<file path="config.mk">
export PLATFORM = asap7
export DESIGN_NAME = counter_monitor
export DESIGN_NICKNAME = d
export VERILOG_FILES = /design/src/rtl/counter_monitor.sv
export SDC_FILE = /design/constraint.sdc
export NUM_CORES = 1
export LEC_CHECK = 0
export ABC_AREA = 1
export CAP_MARGIN = 20
export CORE_MARGIN = 1
export CORE_UTILIZATION = 50
export CORNER = TC
export CTS_CLUSTER_DIAMETER = 40
export CTS_CLUSTER_SIZE = 30
export DETAILED_ROUTE_END_ITERATION = 10
export DONT_BUFFER_PORTS = 1
export MAX_ROUTING_LAYER = M5
export PLACE_DENSITY = 0.7
export REMOVE_ABC_BUFFERS = 1
export SYNTH_ARGS = -nofsm -noshare
export SYNTH_HDL_FRONTEND = slang
export SYNTH_SLANG_ARGS = --single-unit
export TNS_END_PERCENT = 20
</file>
<file path="constraint.sdc">
# times in ps, capacitances in fF
create_clock -name clk -period 240 [get_ports clk]
set_clock_uncertainty 5 [all_clocks]
set_input_delay 24 -clock clk [delete_from_list [all_inputs] [get_ports clk]]
set_output_delay 24 -clock clk [all_outputs]
set_load 5 [all_outputs]
</file>
<file path="src/rtl/counter_monitor.sv">
// Passive shadow-model checker for a loadable up-counter: flags count/expected divergence.
// Optional COUNTER_MONITOR_RESYNC_EN: realign the shadow to the observed count after a mismatch.
module counter_monitor #(
   parameter int unsigned WIDTH = 4,
   parameter int unsigned ERR_W = 8,
   parameter int unsigned CHK_W = 16
) (
   input  logic             clk,
   input  logic             reset,
   input  logic             load,
   input  logic [WIDTH-1:0] data,
   input  logic [WIDTH-1:0] count,
   input  logic             check_en,
   output logic [WIDTH-1:0] expected,
   output logic             mismatch,
   output logic             fail,
   output logic [ERR_W-1:0] err_count,
   output logic [CHK_W-1:0] chk_count,
   output logic [WIDTH-1:0] first_exp,
   output logic [WIDTH-1:0] first_obs
);

   localparam logic [1:0] ARM    = 2'd0;
   localparam logic [1:0] CHECK  = 2'd1;
   localparam logic [1:0] FAILED = 2'd2;

   logic [1:0]       state;
   logic [1:0]       state_nxt;
   logic             cmp;
   logic             miss;
   logic             capture;
   logic [WIDTH-1:0] exp_q;
   logic [WIDTH-1:0] exp_base;
   logic [WIDTH-1:0] exp_nxt;
   logic [ERR_W-1:0] err_nxt;
   logic [CHK_W-1:0] chk_nxt;

   // Next state and compare qualification
   always_comb begin
      state_nxt = state;
      cmp       = 1'b0;
      miss      = 1'b0;
      case (state)
         ARM: begin
            state_nxt = CHECK;
         end
         CHECK: begin
            cmp  = check_en;
            miss = check_en && (count != exp_q);
            if (miss) begin
               state_nxt = FAILED;
            end
         end
         FAILED: begin
            cmp  = check_en;
            miss = check_en && (count != exp_q);
         end
         default: begin
            state_nxt = ARM;
         end
      endcase
   end

   // Shadow counter advance and statistics next values
   always_comb begin
      exp_base = exp_q;
`ifdef COUNTER_MONITOR_RESYNC_EN
      if (miss) begin
         exp_base = count;
      end
`endif
      exp_nxt = load ? data : exp_base + WIDTH'(1);
      chk_nxt = cmp ? chk_count + CHK_W'(1) : chk_count;
      err_nxt = (miss && (err_count != {ERR_W{1'b1}})) ? err_count + ERR_W'(1) : err_count;
      capture = miss && (state == CHECK);
   end

   always_ff @(posedge clk) begin
      if (reset) begin
         state     <= ARM;
         exp_q     <= '0;
         mismatch  <= 1'b0;
         fail      <= 1'b0;
         err_count <= '0;
         chk_count <= '0;
         first_exp <= '0;
         first_obs <= '0;
      end else begin
         state     <= state_nxt;
         exp_q     <= exp_nxt;
         mismatch  <= miss;
         fail      <= fail | miss;
         err_count <= err_nxt;
         chk_count <= chk_nxt;
         if (capture) begin
            first_exp <= exp_q;
            first_obs <= count;
         end
      end
   end

   assign expected = exp_q;

endmodule

</file>
==> impl_metrics.yaml, run 1 <==
run_status:
  status: "complete, but fails checks"
  violations: "negative hold slack"
placed_design:
  place_ws_ps: 1.329
  place.gp.congestion: 0.5355
  placedCellCount: 336
  portBuffers: 0
  dpl.hpwl_um: 395.9
global_route:
  use_m4: 0.03102
  grt_max_degree: 18
  grt_most_used_layer: "M2"
  grt_pass1_wl_um: 915
  gr-total-overflow: 0
  grt_pass1_vias: 2122
  use_m2: 0.1519
  grt_usage: 0.09218
  grt.m3_usage: 0.1370
routing:
  viasPerCell: 5.696
  drt-wirelength-per-cell_um: 1.437
  dr_wl_m3_um: 248
  ant_nets: 0
  wl_m2_um: 219
  wl_m4_um: 43
  first_pass_iters: 3
  drtIter0Drc: 29
  vias: 2136
  wl_um: 539
  drcViolationCount: 0
die:
  initial_utilization: 0.5168
  num_rows: 29
  die-area_sq_um: 100.8
  die_w_um: 10.04
  core-area_sq_um: 62.58
  chipHeight_um: 10.04
  io_pins: 50
setup_path:
  worst_ep_arrival_time_ps: 276
  regToRegStartpoint: "state[1]"
  r2r_cells: 7
  critPathMaxFanout: 7
  startpoint_type: "flop"
  crit_path_end_kind: "flop"
  cp.required_ps: 276
  ff2ff_setup_slack_ps: 0.3
  path_class: "flop to flop"
  r2r-end: "chk_count[9]"
cts:
  htree_levels: 2
  clk_latency_ps: 54
  cts_sinks: 40
  clock_path_buffers: 2
  path_clk_slew_ps: 39
  cts_root_buffer: "BUFx2"
  cts_buffers: 5
  cts_tree: "built"
min_path:
  hold_depth: 1
  hp-start: "reset"
  hold_path_end: "err_count[5]"
  min_path_type: "input pin to flop"
yosys:
  ys.flop_type: "DFFHQNx1"
  ys_warn_count: 1
  synth.area.top_cells: "DFFHQNx1 (36%), OAI21x1 (7.2%), NOR2x1 (6.5%)"
  synth_area_sq_um: 32.34
  ys_types: 29
  synthesis.instances: 250
  yosysTopAreaCell: "DFFHQNx1"
  seq_area_frac_synth: 0.3607
  synth.top_cell.area_share: 0.3607
  avgSynthCellArea_sq_um: 0.1294
  async_flop_share: 0
  ys_ff_latch: 40
finish:
  fin_nets: 328
  drive_gt1_frac: 0.4132
  layout.cells.non_filler: 375
  diodes: 0
  postLayoutCoreUtil: 0.6335
  area_delta_synth_final_pct: 22.59
run:
  cap_violations: 0
timing:
  worst_pin_slew_ps: 96.32
  finalHoldViolations: 12
  finalSetupViolCount: 0
  drv_slew: 0
  hold_slack_ps: -49.64
  fin_crit_sh: 0.9986
  rsz0062_at_grt: "true"
  worst_slack_ps: 0.3438
  fmax_ghz: 4.173
  period_needed_ps: 239.7
  slew_headroom: 0.6990
power_and_ir_drop:
  powerDensity_nw_per_um2: 10260
  peakVddDrop_mv: 2.921
  p_leak_nw: 35.70
## report_power, final
part           internal (W)  switching (W)   total, W
clock network     0.0000445      0.0000657   0.000110
registers          0.000205     0.00000429   0.000210
logic             0.0000385      0.0000483  0.0000869
total              0.000289       0.000118   0.000407
## final cells by class
type,instances,area (sq um)
fill,338,22.93
multi-input combinational,156,18.02
sequential,40,11.66
timing repair buffer,65,5.395
inverter,48,2.158
tap,58,1.691
clock buffer,7,0.6415
clock inverter,1,0.07290
## routing by layer
metal / vias up / part of all wire
M7: - / 0
M6: 0 / 0
M4: 32 / 0.080
M5: 0 / 0.052
M2: 1120 / 0.41
M1: 902 / -
M3: 82 / 0.46
## worst max-delay path by stage
stage,start,slack (ps),endpoint
floorplan,state[0],-67,first_exp[0]
global placement,state[1],0.8,chk_count[12]
detailed placement,state[1],1,chk_count[10]
CTS,state[1],-3,chk_count[10]
global route,expected[0],-10,first_exp[3]
finish,state[1],0.3,chk_count[9]
## synth_stat cells (2+ instances only)
master     n
AO21x1     4
AND2x2    14
XOR2x2     9
XNOR2x2    4
AOI211x1   2
AND3x1     9
DFFHQNx1  40
BUFx2      3
AOI21x1    8
NAND3x1   13
OA21x2    10
INVx2      2
NOR2x1    24
NAND2x1   18
NAND2x2    3
INVx1     46
OAI21x1   20
NOR2x2    10
## registers in the layout, indices dropped and copies added, names as in the netlist
register	count
state	2
chk_count	16
fail	1
first_obs	4
err_count	8
mismatch	1
expected	4
first_exp	4
## cell families (layout without fill, tap and decap cells)
logic type                Yosys count  count (layout)  synth area share
AOI/OAI and AO/OA                  47              47            0.1686
DFF                                40              40            0.3607
buffers and inverters              54             121           0.08792
and+or+nand+nor                    95              95            0.3129
xor gates and xnor gates           14              14           0.06988
## critical path, cell delays in order (launching register included)
cell,delay (ps)
DFFHQNx1,69
XOR2x1,31
NAND2x2,14
BUFx6f,22
NOR2x2,27
NAND2x1,19
NAND2x1,13
AND3x1,25
## cell usage in the layout, fill, tap and decap left out, types with 2 or more instances in the layout
master     n
OA21x2    10
DFFHQNx1  40
AND3x1     9
NAND2x1   17
BUFx3     32
BUFx2     36
NOR2x1    24
AOI211x1   2
NOR2x2    10
AOI21x1    8
NAND2x2    4
OAI21x1   20
INVx2      2
BUFx6f     2
NAND3x1   12
INVx1     45
INVx3      2
XNOR2x2    4
AND2x2    14
AO21x1     4
XOR2x2     9
## timing repair
item | CTS | global route
setup buffers | 0 | 1
resized for setup | 0 | 5
endpoints found under the hold margin | 26 | 14
pin swaps | 1 | 6
endpoints found under the setup margin | 7 | 24
hold buffers | 28 | 2
## metrics by stage
| step | hold WS, ps | power (W) | instance area, sq um | TNS [ps] |
|---|---|---|---|---|
| 3_5_place_dp | 15.57 | 0.0002960 | 36.41 | 0 |
| 4_1_cts | -50.99 | 0.0004075 | 39.16 | -5.923 |
| 3_3_place_gp | 15.26 | 0.0002956 | 36.41 | 0 |
| 2_1_floorplan | 13.71 | 0.0002826 | 31.62 | -821.8 |
| 6_report | -49.64 | 0.0004069 | 39.64 | 0 |
| 5_1_grt | -54.71 | 0.0004186 | 39.64 | -143.9 |
No activity file was read; power rests on OpenSTA's default activity.
==> run 2, diff against run 1 <==
--- a/config.mk
+++ b/config.mk
@@ -17,6 +17,7 @@
 export MAX_ROUTING_LAYER = M5
 export PLACE_DENSITY = 0.7
 export REMOVE_ABC_BUFFERS = 1
+export SLEW_MARGIN = 20
 export SYNTH_ARGS = -nofsm -noshare
 export SYNTH_HDL_FRONTEND = slang
 export SYNTH_SLANG_ARGS = --single-unit
==> constraint.sdc (replaced) <==
# times in ps, capacitances in fF
create_clock -name clk -period 240 [get_ports clk]
set_clock_uncertainty 5 [all_clocks]
set_input_delay 12 -clock clk [delete_from_list [all_inputs] [get_ports clk]]
set_output_delay 12 -clock clk [all_outputs]
set_load 5 [all_outputs]
==> run 2 against run 1 <==
Against the previous run: the run ends with negative hold slack, negative setup slack unresolved; die area unchanged; sequential cell count unchanged; first-iteration DRC count decreased by 17%; utilization increased by 0.49 points; highest routed layer unchanged.
==> impl_metrics.yaml, run 2 (synthesis gave the netlist of run 1 again) <==
run_status:
  status: "complete, but fails checks"
  violations: "negative hold slack, negative setup slack"
timing:
  rsz0062_at_grt: "true"
  worst_pin_slew_ps: 95.63
  period_needed_ps: 240.1
  fin_crit_sh: 1.001
  worst_slack_ps: -0.1289
  hold_slack_ps: -61.74
  fmax_ghz: 4.164
  finalHoldViolations: 12
  slew_headroom: 0.7012
  drv_slew: 0
  finalSetupViolCount: 1
setup_path:
  r2r-end: "chk_count[9]"
  max_stage_delay_ps: 69
  cp.required_ps: 276
  crit_path_end_kind: "flop"
  r2r_cells: 7
  critPathMostFrequentCell: "NAND2x1"
  worst_ep_arrival_time_ps: 277
  regToRegStartpoint: "state[1]"
  path_class: "flop to flop"
  critPathMaxFanout: 7
  critPathSlowestCell: "DFFHQNx1"
  startpoint_type: "flop"
  ff2ff_setup_slack_ps: -0.1
  crit_path_cell_trace: "XOR2x1, NAND2x2, BUFx6f, NOR2x2, NAND2x1, NAND2x1, AND3x1"
finish:
  fin_nets: 332
  largest_register_ffs: 16
  drive_gt1_frac: 0.4206
  area_delta_synth_final_pct: 23.54
  largest_registers: "chk_count x16, err_count x8"
  diodes: 0
  postLayoutCoreUtil: 0.6384
  top_register: "chk_count"
  layout_common_cells: "INVx1 (45), DFFHQNx1 (40), BUFx2 (39), BUFx3 (33), NOR2x1 (24)"
  final_common_cell: "INVx1"
cts:
  cts_sinks: 40
  cts_tree: "built"
  cts_buffers: 5
  htree_levels: 2
  clock_path_buffers: 2
  clk_latency_ps: 55
  cts_root_buffer: "BUFx2"
  path_clk_slew_ps: 39
routing:
  drcViolationCount: 0
  wl_m2_um: 218
  wl_m4_um: 46
  first_pass_iters: 3
  drtIter0Drc: 24
  wl_um: 539
  dr_wl_m3_um: 246
  vias: 2152
  drt-wirelength-per-cell_um: 1.422
  ant_nets: 0
  viasPerCell: 5.678
die:
  num_rows: 29
  core-area_sq_um: 62.58
  initial_utilization: 0.5168
  chipHeight_um: 10.04
  die-area_sq_um: 100.8
  die_w_um: 10.04
  io_pins: 50
placed_design:
  portBuffers: 0
  place_ws_ps: 1.329
  place.gp.congestion: 0.5355
  dpl.hpwl_um: 395.9
global_route:
  grt_max_degree: 18
  grt_pass1_vias: 2108
  gr-total-overflow: 0
  grt_pass1_wl_um: 911
  grt_usage: 0.09181
min_path:
  hp-start: "reset"
  hold_path_end: "err_count[5]"
  min_path_type: "input pin to flop"
  hold_depth: 1
power_and_ir_drop:
  p_leak_nw: 36.04
  powerDensity_nw_per_um2: 10230
  peakVddDrop_mv: 2.964
run:
  cap_violations: 0
[run 2: metrics by stage]
| step | std cells | power (W) | hold WS [ps] | cell area (sq um) | TNS, ps |
|---|---|---|---|---|---|
| after CTS | 376 | 0.0004091 | -62.99 | 39.45 | -5.923 |
| after floorplan | 244 | 0.0002826 | 1.709 | 31.62 | -821.8 |
| after global routing | 379 | 0.0004205 | -66.83 | 39.95 | -135.8 |
| after global placement | 336 | 0.0002956 | 3.261 | 36.41 | 0 |
| after detailed placement | 336 | 0.0002960 | 3.571 | 36.41 | 0 |
| final | 379 | 0.0004087 | -61.74 | 39.95 | -0.1289 |
[run 2: critical path: cells and delay by family (launching register included)]
family,cells,cell delay (ps)
flip-flops,1,69
buffers and inverters,1,22
XOR/XNOR,1,31
AND/OR/NAND/NOR,5,99
[run 2: metal layers]
metal	GRT usage	part of all wire	vias to the layer above
M7	-	0	-
M6	-	0	0
M5	0.02638	0.050	0
M4	0.03143	0.085	32
M3	0.1329	0.46	87
M2	0.1545	0.40	1123
M1	-	-	910
[run 2: worst max path at each step]
stage,slack (ps),startpoint,cells past startpoint,endpoint
floorplan,-67,state[0],6,first_exp[0]
global placement,0.8,state[1],7,chk_count[12]
detailed placement,1,state[1],7,chk_count[10]
CTS,-3,state[1],7,chk_count[10]
global route,-9,state[1],7,chk_count[9]
finish,-0.1,state[1],7,chk_count[9]
[run 2: repair_timing]
action | 4_1_cts | 5_1_grt
gates resized for setup | 0 | 5
hold buffers | 32 | 1
hold endpoints to repair | 39 | 13
setup endpoints to repair | 7 | 25
pin swaps | 1 | 6
setup buffers | 0 | 2
[run 2: cell type report]
| cell class | instances | area, sq um |
|---|---|---|
| clock buffers | 7 | 0.6415 |
| clock inverters | 1 | 0.07290 |
| fillers | 335 | 22.63 |
| inverters | 48 | 2.158 |
| multi-input cells | 156 | 18.02 |
| flip-flops and latches | 40 | 11.66 |
| well taps | 58 | 1.691 |
| repair buffers | 69 | 5.701 |
[run 2: power by group]
| group | switching, W | internal, W | total [W] |
|---|---|---|---|
| logic | 0.0000487 | 0.0000398 | 0.0000885 |
| clock network | 0.0000659 | 0.0000445 | 0.000110 |
| registers | 0.00000428 | 0.000205 | 0.000210 |
